<file path="src/rtl/chunk_adder.sv">
// chunk_adder: WIDTH-bit add over NCHUNK=WIDTH/CHUNK RUN cycles, result and done one cycle later; start ignored unless idle.
// Optional subtract mode (sub port, b inverted at capture) enabled by defining CHUNK_ADDER_SUB_EN.
module chunk_adder #(
  parameter int WIDTH = 16,
  parameter int CHUNK = 4
) (
  input  logic             clk,
  input  logic             rst,
  input  logic             start,
  input  logic [WIDTH-1:0] a,
  input  logic [WIDTH-1:0] b,
  input  logic             cin,
  output logic             busy,
  output logic             done,
  output logic [WIDTH-1:0] sum,
  output logic             cout,
  output logic             ovf
`ifdef CHUNK_ADDER_SUB_EN
  ,
  input  logic             sub
`endif
);

  localparam int NCHUNK = WIDTH / CHUNK;
  localparam int CW = (NCHUNK > 1) ? $clog2(NCHUNK) : 1;
  localparam logic [CW-1:0] LAST = CW'(NCHUNK - 1);

  typedef enum logic [1:0] {IDLE, RUN, DONE} state_t;

  state_t           state_q, state_d;
  logic [WIDTH-1:0] a_q, a_d, b_q, b_d;
  logic [WIDTH-1:0] acc_q, acc_d, sum_q, sum_d;
  logic [CW-1:0]    cnt_q, cnt_d;
  logic             carry_q, carry_d, cout_q, cout_d, ovf_q, ovf_d;

  logic [WIDTH-1:0] b_in;
  logic [CHUNK-1:0] part;
  logic             rc, c_msb, c_out;

`ifdef CHUNK_ADDER_SUB_EN
  assign b_in = sub ? ~b : b;
`else
  assign b_in = b;
`endif

  // Bit-level ripple over the current chunk; c_msb is the carry into its top bit.
  always_comb begin
    rc    = carry_q;
    c_msb = carry_q;
    part  = '0;
    for (int i = 0; i < CHUNK; i++) begin
      if (i == CHUNK - 1) c_msb = rc;
      part[i] = a_q[i] ^ b_q[i] ^ rc;
      rc      = (a_q[i] & b_q[i]) | (rc & (a_q[i] ^ b_q[i]));
    end
    c_out = rc;
  end

  always_comb begin
    state_d = state_q;
    a_d     = a_q;
    b_d     = b_q;
    acc_d   = acc_q;
    cnt_d   = cnt_q;
    carry_d = carry_q;
    sum_d   = sum_q;
    cout_d  = cout_q;
    ovf_d   = ovf_q;
    case (state_q)
      IDLE: begin
        if (start) begin
          a_d     = a;
          b_d     = b_in;
          cnt_d   = '0;
          carry_d = cin;
          state_d = RUN;
        end
      end
      RUN: begin
        acc_d[cnt_q*CHUNK +: CHUNK] = part;
        carry_d = c_out;
        a_d     = a_q >> CHUNK;
        b_d     = b_q >> CHUNK;
        cnt_d   = cnt_q + 1'b1;
        // Results land on the edge into DONE so they are valid alongside done.
        if (cnt_q == LAST) begin
          sum_d   = acc_d;
          cout_d  = c_out;
          ovf_d   = c_msb ^ c_out;
          state_d = DONE;
        end
      end
      DONE:    state_d = IDLE;
      default: state_d = IDLE;
    endcase
  end

  always_ff @(posedge clk) begin
    if (rst) begin
      state_q <= IDLE;
      a_q     <= '0;
      b_q     <= '0;
      acc_q   <= '0;
      cnt_q   <= '0;
      carry_q <= 1'b0;
      sum_q   <= '0;
      cout_q  <= 1'b0;
      ovf_q   <= 1'b0;
    end else begin
      state_q <= state_d;
      a_q     <= a_d;
      b_q     <= b_d;
      acc_q   <= acc_d;
      cnt_q   <= cnt_d;
      carry_q <= carry_d;
      sum_q   <= sum_d;
      cout_q  <= cout_d;
      ovf_q   <= ovf_d;
    end
  end

  assign busy = (state_q == RUN);
  assign done = (state_q == DONE);
  assign sum  = sum_q;
  assign cout = cout_q;
  assign ovf  = ovf_q;

endmodule

</file>
<file path="config.mk">
export PLATFORM = ihp-sg13g2
export DESIGN_NAME = chunk_adder
export DESIGN_NICKNAME = d
export VERILOG_FILES = /design/src/rtl/chunk_adder.sv
export SDC_FILE = /design/constraint.sdc
export NUM_CORES = 1
export LEC_CHECK = 0
export ABC_AREA = 1
export BUFFER_PORTS_ARGS = -buffer_cell sg13g2_buf_2
export CAP_MARGIN = 20
export CORE_ASPECT_RATIO = 2
export CORE_MARGIN = 35
export CORE_UTILIZATION = 40
export DETAILED_ROUTE_END_ITERATION = 16
export PLACE_DENSITY = 0.57
export SYNTH_ARGS = -nofsm -noshare
export SYNTH_HDL_FRONTEND = slang
export SYNTH_SLANG_ARGS = --single-unit
export TNS_END_PERCENT = 50
</file>
<file path="constraint.sdc">
create_clock -name clk -period 1.7 [get_ports clk]
set_clock_uncertainty 0.1 [all_clocks]
set_input_delay 0 -clock clk [delete_from_list [all_inputs] [get_ports clk]]
set_output_delay 0 -clock clk [all_outputs]
set_load 0.01 [all_outputs]
</file>
== Word level (Yosys, flattened, before mapping) ==
Cells that the tools add are included.
W data, S select, Z words.

* Add/sub/neg operators: 2
* Multipliers: 0
* Divide/modulo/power cells: 0
* $lt $le $gt $ge: 0
* Equality and inequality tests: 5
* Shift operators: 2
* Multiplexer cells: 12
* Bitwise operators: 21
* Reduce and logical (&&, ||, !) cells: 5

{| class="wikitable"
|+ Operators by type and width
! kind !! count
|-
| $pmux W16 S2 || 2
|-
| $neg A4 Y34 || 1
|-
| $shift A4 B34 Y16 const A || 1
|-
| $shiftx A4 B34 Y16 || 1
|-
| $mux W16 || 2
|-
| $bwmux W16 || 1
|-
| $xor A1 B1 Y1 || 9
|-
| $and A1 B1 Y1 || 8
|-
| $pmux W2 S2 || 2
|-
| $mux W2 || 3
|-
| $reduce_and A2 Y1 || 3
|-
| $eq A2 B2 Y1 const B || 2
|-
| $or A1 B1 Y1 || 4
|-
| $add A2 B1 Y2 const B || 1
|-
| $eq A2 B1 Y1 const B || 1
|-
| $logic_not A2 Y1 || 1
|-
| $ne A2 B1 Y1 const B || 1
|-
| $ne A2 B2 Y1 const B || 1
|-
| $pmux W1 S2 || 1
|-
| $reduce_bool A2 Y1 || 1
|-
| $mux W1 || 1
|}

* Flip-flop bits (word level): 71
* Latch bits: 0
* Memory bits (writable): 0
* Bits in read-only memories: 0
* Input port bits: 36
* Output and inout bits: 20
* Logic and storage cells: 56
* Memories kept: 0

== Logic depth before layout (Yosys ltp) ==
Gate-level depths: netlist of the first run.

* Word-level depth: 10
* Depth in mapped cells: 10

== Worst setup path before layout of the first run ==
Ideal clock, no wire load.

* Path type: register -> register
* Start: reg b_q[0]
* End: reg acc_q[11]
* Library setup time: 0.125 ns
* Arrival time: 0.819 ns
* Slack: 0.655 ns
* Cell stages (with the launch flop): 11
* Buffers on the path: 0
* Clock period less this slack: 1.045 ns
* Cell sequence: dfrbpq_1 > nor2_2 > o21ai_1 > nand2_1 > nand2_1 > nand2_1 > nand2_1 > nand2_2 > nand3_1 > nand2_1 > a21oi_1

* Longest elaborated chain between the ends: 10
* Elaborated cells on any way between the ends: 14
* Classes of those cells: shift: 1; mux: 1; bitwise: 12

{| class="wikitable"
|+ Ends and longest elaborated chain
! what !! line !! text
|-
| start: declaration || 31 || <nowiki>logic [WIDTH-1:0] a_q, a_d, b_q, b_d;</nowiki>
|-
| start signal: assignment || 102 || <nowiki>b_q <= '0;</nowiki>
|-
| start signal: assignment || 112 || <nowiki>b_q <= b_d;</nowiki>
|-
| $xor A1 B1 Y1 || 53, 54 ||
|-
| $and A1 B1 Y1 || 54 || <nowiki>rc = (a_q[i] & b_q[i]) | (rc & (a_q[i] ^ b_q[i]));</nowiki>
|-
| $or A1 B1 Y1 || 54 ||
|-
| $and A1 B1 Y1 || 54 ||
|-
| $or A1 B1 Y1 || 54 ||
|-
| $and A1 B1 Y1 || 54 ||
|-
| $or A1 B1 Y1 || 54 ||
|-
| $xor A1 B1 Y1 || 53 || <nowiki>part[i] = a_q[i] ^ b_q[i] ^ rc;</nowiki>
|-
| $shiftx A4 B34 Y16 * || 80 || <nowiki>acc_d[cnt_q*CHUNK +: CHUNK] = part;</nowiki>
|-
| $bwmux W16 * || 80 ||
|-
| end signal: assignment || 103 || <nowiki>acc_q <= '0;</nowiki>
|-
| end signal: assignment || 113 || <nowiki>acc_q <= acc_d;</nowiki>
|-
| end: declaration || 32 || <nowiki>logic [WIDTH-1:0] acc_q, acc_d, sum_q, sum_d;</nowiki>
|}

Mark *: on every way between the ends. The rest lies on a longest branch, timed or not.
A chain may end at the register's enable or synchronous reset.

== Worst setup path after layout of the first run ==
* Start: reg b_q[0]
* End: reg carry_q

* Longest elaborated chain between the ends: 10
* Elaborated cells on any way between the ends: 11
* Classes of those cells: mux: 1; bitwise: 10

{| class="wikitable"
|+ Ends and longest elaborated chain
! what !! line !! text
|-
| $xor A1 B1 Y1 || 54 ||
|-
| $and A1 B1 Y1 || 54 ||
|-
| $or A1 B1 Y1 * || 54 ||
|-
| $and A1 B1 Y1 * || 54 ||
|-
| $or A1 B1 Y1 * || 54 ||
|-
| $and A1 B1 Y1 * || 54 ||
|-
| $or A1 B1 Y1 * || 54 ||
|-
| $and A1 B1 Y1 * || 54 ||
|-
| $or A1 B1 Y1 * || 54 ||
|-
| $pmux W1 S2 * || 69 || <nowiki>case (state_q)</nowiki>
|-
| end signal: assignment || 115 || <nowiki>carry_q <= carry_d;</nowiki>
|-
| end: declaration || 34 || <nowiki>logic carry_q, carry_d, cout_q, cout_d, ovf_q, ovf_d;</nowiki>
|}

Marks and branches as above.

==> flow_summary.toml, run 1 <==
[clock_tree]
root_buffer = "buf_8"
cts_setup_buffers = 0
clk_pin_slew_worst_paths_ps = 30
clkLatencyLatePin_ps = 290
cts_tree = "done"
cts_sinks = 67
cts-htree-levels = 4
ctsLongestPathBuffers = 2
cts_buffers = 17

[pwr]
irDropWorstVdd_mv = 7.70
power_mw = 4.66
leakage_nw = 414
powerDensity_nw_per_um2 = 565

[critical_path]
crit_path_start_kind = "flop"
worstSetupEndpoint = "carry_q"
startpoint = "b_q[0]"
cp_slowest_cell = "dlygate4sd3_1"
r2r-start = "b_q[0]"
r2r_slack_ps = 160
path_class = "reg2reg"
reg2regPathDepth = 11
critical_path_required_ps = 1770
crit_arrival_ps = 1620
cp-end-kind = "flop"
slowest_delay_ps = 380
cp_max_fo = 3
crit_chain = "nor2_2 -> o21ai_1 -> nand2_1 -> nand2_1 -> nand2_1 -> nand2_1 -> nand2_1 -> nand2_1 -> nand2_1 -> a21oi_1 -> dlygate4sd3_1"
r2r_end = "carry_q"
crit_path_frequent_cell = "nand2_1"

[grt]
grt_pass1_vias = 2935
metal4_usage = 0
grtUsagemetal2 = 0.125
use_metal3 = 0.0701
track_usage = 0.0474
grt_max_degree = 17
busiest_layer = "Metal2"
grt-ovfl-total = 0
antenna_found_initial = 0
grt_pass1_wl_um = 19200

[placement]
dp_hpwl_um = 9980
dp_slack_ps = 305
placed_cells = 491
io_buffers = 55
globalplace.congestion = 0.510

[yosys]
ys_ff_latch = 67
ys_types = 20
synth.avg_cell_area_um2 = 16.2
yosys_warnings = 1
synth_seq_area_share = 0.569
syn_inst = 355
netlist_area_um2 = 5760

[cells_and_area]
diodes = 0
most-common-layout-cells = "82 x a21oi_1, 67 x dfrbpq_1, 67 x tiehi, 57 x buf_2, 54 x o21ai_1"
postLayoutCoreUtil = 0.587
areaGrowthSynthToFinish_pct = 43.1
mostFrequentLayoutCell = "a21oi_1"
multi_input_area_um2 = 2200
final_nets = 581
fillers = 781
layout.cells.non_filler = 556
ff_latch_area_um2 = 3280
drive_above_1_share = 0.149

[route]
routed_wl_um = 12600
ant_nets = 0
drc = 0
drt_iter0_markers = 94
routed-wl-metal4_um = 160
wl_metal3_um = 5110
metal2_length_um = 7280
via_per_inst = 5.14
vias = 2856
wl_per_cell_um = 22.6
firstDrtPassIters = 4

[floorplanning]
io_pins = 56
fp-row-count = 44
dieHeight_um = 240
die_w_um = 155
floorplan.initialDensity = 0.410
dieArea_um2 = 37100
core_area_um2 = 14100
taps = 0

[min_path]
hold_path_class = "reg2reg"

[run_status]
violations = "fanout limit"
status = "finished with violations"

[sta]
min_period_ps = 1540
worstMarginPinSlew_ps = 318
hold_viol = 0
slew_headroom = 0.873
finalMaxSlewViolations = 0
fmaxAchievable_ghz = 0.648
tns_ps = 0
drv_fanout = 1
period_share = 0.908
finalSetupViolCount = 0
rsz0062_at_grt = "no"
fin_ws_ps = 157

[job]
drv_cap = 0
## flip-flops by register name (all words and copies together), names as in the netlist
| signal | flops |
|---|---|
| a_q | 16 |
| acc_q | 12 |
| b_q | 16 |
| carry_q | 1 |
| cnt_q | 2 |
| cout | 1 |
| ovf | 1 |
| state_q | 2 |
| sum | 16 |
## cells in the mapped netlist
| cell type | number | area (um^2) |
|---|---|---|
| nor2_2 | 3 | 32.7 |
| a21oi_1 | 82 | 744 |
| buf_2 | 2 | 18.1 |
| a22oi_1 | 9 | 97.6 |
| a21o_1 | 1 | 12.7 |
| inv_2 | 2 | 14.5 |
| inv_1 | 19 | 103 |
| o21ai_1 | 54 | 490 |
| nand2_2 | 2 | 21.8 |
| nand2_1 | 28 | 203 |
| nand3_1 | 6 | 54.4 |
| nor2b_1 | 35 | 318 |
| xor2_1 | 4 | 58.1 |
| xnor2_1 | 1 | 14.5 |
| nor2_1 | 17 | 123 |
| nand2b_1 | 3 | 27.2 |
| dfrbpq_1 | 67 | 3280 |
| tiehi | 1 | 7.26 |
| inv_4 | 1 | 10.9 |
| buf_1 | 18 | 131 |
## kinds of logic (layout without fill, tap and decap cells)
group / count (synthesis) / after routing / share of synthesized area
DFF: 67 / 67 / 0.569
AOI/OAI and AO/OA: 146 / 146 / 0.233
xor gates and xnor gates: 5 / 5 / 0.0126
buffers and inverters: 42 / 177 / 0.0482
other: 1 / 67 / 0.00126
and+or+nand+nor: 94 / 94 / 0.135
## through the flow
step	hold slack, ps	instance area (um^2)
floorplan	-47.3	6240
global placement	105	6860
detailed placement	108	6860
CTS	165	8250
global route	173	8250
finish	183	8250
## worst min path at each step
stage | startpoint | end | slack (ps) | cells after the start
final | sum[6] | sum[6] | 180 | 2
after global routing | b[15] | b_q[15] | 170 | 4
after CTS | a[14] | a_q[14] | 170 | 4
after detailed placement | b[15] | b_q[15] | 110 | 3
after global placement | a[12] | a_q[12] | 110 | 3
after floorplan | rst | carry_q | -50 | 1
## routing by layer
metal,vias to the layer above,share of wire
Metal5,-,0
Metal4,0,0.013
Metal3,24,0.41
Metal2,1243,0.58
Metal1,1589,-
## critical path: cells and delay by family, from the launching register on
kind | cells | cell delay (ps)
and+or+nand+nor | 8 | 540
AOI/OAI and AO/OA | 2 | 190
DFF | 1 | 210
buffers and inverters | 1 | 380
## power by group
part	total, mW	internal (mW)	switching, mW
registers	2.28	2.25	0.0370
clock network	2.00	1.43	0.572
logic	0.379	0.171	0.208
total	4.66	3.85	0.817
## final cells by class
type,instances,share of cell area
clock buffers,17,0.0908
multi-input cells,245,0.266
clock inverters,13,0.00858
tie cells,67,0.0589
repair buffers,125,0.162
flip-flops and latches,67,0.398
inverters,22,0.0156
## what timing repair did
| action | CTS | global route |
|---|---|---|
| hold endpoints to repair | 43 | 0 |
| resized for setup | 0 | 0 |
| hold buffers | 35 | 0 |
No activity file was read; power rests on OpenSTA's default activity.
==> run 2, diff against run 1 <==
--- a/config.mk
+++ b/config.mk
@@ -11,6 +11,7 @@
 export CORE_ASPECT_RATIO = 2
 export CORE_MARGIN = 35
 export CORE_UTILIZATION = 40
+export CTS_BUF_LIST = sg13g2_buf_16
 export DETAILED_ROUTE_END_ITERATION = 16
 export PLACE_DENSITY = 0.57
 export SYNTH_ARGS = -nofsm -noshare
==> flow_summary.toml, run 2 (synthesis results as in run 1) <==
[run_status]
status = "finished with violations"
violations = "fanout limit"

[sta]
finalMaxSlewViolations = 0
period_share = 0.909
fin_ws_ps = 155
min_period_ps = 1550
fmaxAchievable_ghz = 0.647
worstMarginPinSlew_ps = 320
tns_ps = 0
drv_fanout = 1
slew_headroom = 0.872
hold_ws_ps = 183
rsz0062_at_grt = "no"
finalSetupViolCount = 0
hold_viol = 0

[route]
routed-wl-metal4_um = 240
drt_iter0_markers = 100
vias = 2838
drc = 0
wl_metal3_um = 5020
highest_layer = "Metal4"
firstDrtPassIters = 4
routed_wl_um = 12500
wl_per_cell_um = 22.5
ant_nets = 0
via_per_inst = 5.10
metal2_length_um = 7260

[clock_tree]
clk_pin_slew_worst_paths_ps = 20
root_buffer = "buf_16"
ctsLongestPathBuffers = 2
clkLatencyLatePin_ps = 210
cts_setup_buffers = 0
cts_tree = "done"
cts-htree-levels = 4
cts_sinks = 67
cts_buffers = 17

[critical_path]
cp_slowest_cell = "dlygate4sd3_1"
reg2regPathDepth = 11
cp-end-kind = "flop"
critical_path_required_ps = 1700
crit_path_frequent_cell = "nand2_1"
cp_max_fo = 3
slowest_delay_ps = 380
crit_path_start_kind = "flop"
r2r_slack_ps = 150
cp_top_family = "simple AND/OR/NAND/NOR gates"
worst-path-buf-inv = 1
crit_arrival_ps = 1540
crit_chain = "nor2_2 -> o21ai_1 -> nand2_1 -> nand2_1 -> nand2_1 -> nand2_1 -> nand2_1 -> nand2_1 -> nand2_1 -> a21oi_1 -> dlygate4sd3_1"
path_class = "reg2reg"
cp.depth = 11

[min_path]
worstHoldPathCells = 2
hold_path_class = "reg2reg"

[cells_and_area]
final_nets = 581
mostFrequentLayoutCell = "a21oi_1"
postLayoutCoreUtil = 0.589
diodes = 0
final_area_um2 = 8270
fillers = 781
ff_latch_area_um2 = 3280
multi_input_area_um2 = 2200
most-common-layout-cells = "82 x a21oi_1, 67 x dfrbpq_1, 67 x tiehi, 57 x buf_2, 54 x o21ai_1"
drive_above_1_share = 0.149
layout.cells.non_filler = 556
areaGrowthSynthToFinish_pct = 43.5

[floorplanning]
floorplan.initialDensity = 0.410
dieHeight_um = 240
core_area_um2 = 14100
die_w_um = 155
io_pins = 56
dieArea_um2 = 37100
fp-row-count = 44
taps = 0

[pwr]
power_mw = 4.70
irDropWorstVdd_mv = 7.65
leakage_nw = 413
powerDensity_nw_per_um2 = 568

[grt]
antenna_found_initial = 0
grt-ovfl-total = 0
grt_pass1_vias = 2937
track_usage = 0.0472
grt_pass1_wl_um = 19100
grt_max_degree = 17

[placement]
io_buffers = 55
dp_hpwl_um = 9980
globalplace.congestion = 0.510
dp_slack_ps = 305
placed_cells = 491
dpl_cell_area_um2 = 6860

[job]
drv_cap = 0
-- run 2: changes by cell type in the layout (fill, tap and decap cells not counted) --
cell    change
buf_8       -1
buf_16      +1
-- run 2: worst reg2reg max path, stage delays in order (launching register included) --
cell and delay [ps]:
dfrbpq_1 210, nor2_2 50, o21ai_1 120, nand2_1 70, nand2_1 60, nand2_1 90
nand2_1 70, nand2_1 80, nand2_1 70, nand2_1 60, a21oi_1 70, dlygate4sd3_1 380
-- run 2: layout make-up --
cell class | count | share of cell area
clock buffers | 17 | 0.0932
clock inverters | 13 | 0.00855
inverters | 22 | 0.0156
multi-input cells | 245 | 0.266
flip-flops and latches | 67 | 0.397
tie cells | 67 | 0.0588
repair buffers | 125 | 0.161
-- run 2: routing by layer --
metal | global-route usage | vias to the layer above
Metal2 | 0.125 | 1225
Metal1 | - | 1586
Metal3 | 0.0684 | 27
Metal5 | 0 | -
Metal4 | 0.000826 | 0
-- run 2: final timing paths --
kind | start | endpoint
setup reg to reg | b_q[0] | carry_q
hold / removal | sum[6] | sum[6]
hold reg to reg | sum[6] | sum[6]
setup / recovery | b_q[0] | carry_q
-- run 2: repair_timing --
| item | in CTS | in global routing |
|---|---|---|
| gates resized for setup | 0 | 0 |
| hold buffers | 35 | 0 |
| hold endpoints to repair | 36 | 0 |
-- run 2: power breakdown --
| part | internal (mW) | switching, mW |
|---|---|---|
| combinational | 0.171 | 0.208 |
| sequential | 2.25 | 0.0367 |
| clock | 1.46 | 0.572 |
==> run 3, diff against run 2 <==
--- a/config.mk
+++ b/config.mk
@@ -13,6 +13,7 @@
 export CORE_UTILIZATION = 40
 export CTS_BUF_LIST = sg13g2_buf_16
 export DETAILED_ROUTE_END_ITERATION = 16
+export GPL_TIMING_DRIVEN = 0
 export PLACE_DENSITY = 0.57
 export SYNTH_ARGS = -nofsm -noshare
 export SYNTH_HDL_FRONTEND = slang
==> flow_summary.toml, run 3 (synthesis results as in run 1) <==
[run_status]
status = "finished with violations"
violations = "fanout limit"

[route]
ant_nets = 0
routed_wl_um = 14000
routed-wl-metal4_um = 359
drc = 0
highest_layer = "Metal5"
metal2_length_um = 8290
wl_per_cell_um = 24.8
drt_iter0_markers = 173
wl_metal3_um = 5310
firstDrtPassIters = 4
via_per_inst = 5.34
vias = 3013

[grt]
grt_max_degree = 17
antenna_found_initial = 0
grt-ovfl-total = 0
grt_pass1_vias = 3073
grt_pass1_wl_um = 20900
track_usage = 0.0519

[critical_path]
crit_chain = "nor2_2 -> o21ai_1 -> nand2_1 -> nand2_1 -> nand2_1 -> nand2_1 -> nand2_1 -> nand2_1 -> nand2_1 -> a21oi_1 -> dlygate4sd3_1"
cp-end-kind = "flop"
cp_max_fo = 3
crit_path_frequent_cell = "nand2_1"
path_class = "reg2reg"
slowest_delay_ps = 380
cp_slowest_cell = "dlygate4sd3_1"
cp_top_family = "simple AND/OR/NAND/NOR gates"
critical_path_required_ps = 1690
crit_arrival_ps = 1560
crit_path_start_kind = "flop"
worst-path-buf-inv = 1

[sta]
min_period_ps = 1570
rsz0062_at_grt = "no"
worstMarginPinSlew_ps = 288
slew_headroom = 0.885
tns_ps = 0
finalSetupViolCount = 0
drv_fanout = 1
hold_viol = 0
finalMaxSlewViolations = 0
fmaxAchievable_ghz = 0.638
period_share = 0.922
hold_ws_ps = 39.5

[pwr]
power.internal_mw = 3.89
irDropWorstVdd_mv = 7.25
power_frac_seq = 0.484
p_comb_frac = 0.085
power_frac_clock = 0.431
swShare = 0.176
power_mw = 4.72
power.switching_mw = 0.832
powerDensity_nw_per_um2 = 567
leakage_nw = 418

[floorplanning]
taps = 0
fp-row-count = 44
dieHeight_um = 240
floorplan.initialDensity = 0.410
io_pins = 56
die_w_um = 155
core_area_um2 = 14100
dieArea_um2 = 37100

[cells_and_area]
areaGrowthSynthToFinish_pct = 44.3
ff_latch_area_um2 = 3280
mostFrequentLayoutCell = "a21oi_1"
multi_input_area_um2 = 2200
fillers = 745
most-common-layout-cells = "82 x a21oi_1, 67 x dfrbpq_1, 67 x tiehi, 58 x buf_2, 54 x o21ai_1"
final_nets = 589
postLayoutCoreUtil = 0.592
diodes = 0
drive_above_1_share = 0.147

[clock_tree]
root_buffer = "buf_16"
cts_buffers = 17
clk_pin_slew_worst_paths_ps = 20
clkLatencyLatePin_ps = 210
cts-htree-levels = 4
cts_tree = "done"
cts_sinks = 67
ctsLongestPathBuffers = 2

[placement]
dp_hpwl_um = 11300
globalplace.congestion = 0.502
io_buffers = 55

[min_path]
hold_path_class = "in2reg"

[job]
drv_cap = 0
[run 3: worst register-to-register path: stages (launching register included)]
cell           delay, ps
dfrbpq_1             210
nor2_2                50
o21ai_1              130
nand2_1               70
nand2_1               60
nand2_1               90
nand2_1               80
nand2_1               70
nand2_1               70
nand2_1               60
a21oi_1               80
dlygate4sd3_1        380
[run 3: through the flow]
stage | cell area, um^2 | instances | worst slack (ps)
after floorplan | 6240 | 421 | 655
after global placement | 6740 | 476 | 428
after detailed placement | 6920 | 500 | 216
after CTS | 8310 | 564 | 92.6
after global routing | 8320 | 564 | 18.4
final | 8320 | 564 | 132
[run 3: layer usage]
metal   vias to the layer above  GRT usage
Metal5                        -          0
Metal4                        2   0.000944
Metal3                       57     0.0684
Metal2                     1344      0.146
Metal1                     1610          -
[run 3: final cells by class]
cell class	instances	share of cell area
tie cells	67	0.0585
clock buffers	17	0.0927
plain buffers	20	0.0179
flip-flops and latches	67	0.395
repair buffers	113	0.148
multi-input cells	245	0.264
clock inverters	13	0.00851
inverters	22	0.0155
[run 3: timing repair]
item / CTS / global route
gates resized for setup: 0 / 1
setup endpoints to repair: 0 / 1
hold buffers: 34 / 0
hold endpoints to repair: 40 / 0
setup buffers: 0 / 0
[run 3: worst paths after layout]
check              start       to  slack, ps  cells past startpoint
hold / removal     start  b_q[15]         40                      5
setup / recovery  a_q[0]  carry_q        130                     11
setup reg to reg  a_q[0]  carry_q        130                     11
hold reg to reg   sum[0]   sum[0]        180                      2
[run 3: power by group through the flow]
stage                     Combinational [mW]  Sequential (mW)  Clock, mW
final                                  0.402             2.28       2.03
after global routing                   0.446             2.29       2.12
after CTS                              0.398             2.28       2.06
after detailed placement               0.349             2.30          0
after global placement                 0.321             2.30          0
after floorplan                        0.223             2.29          0
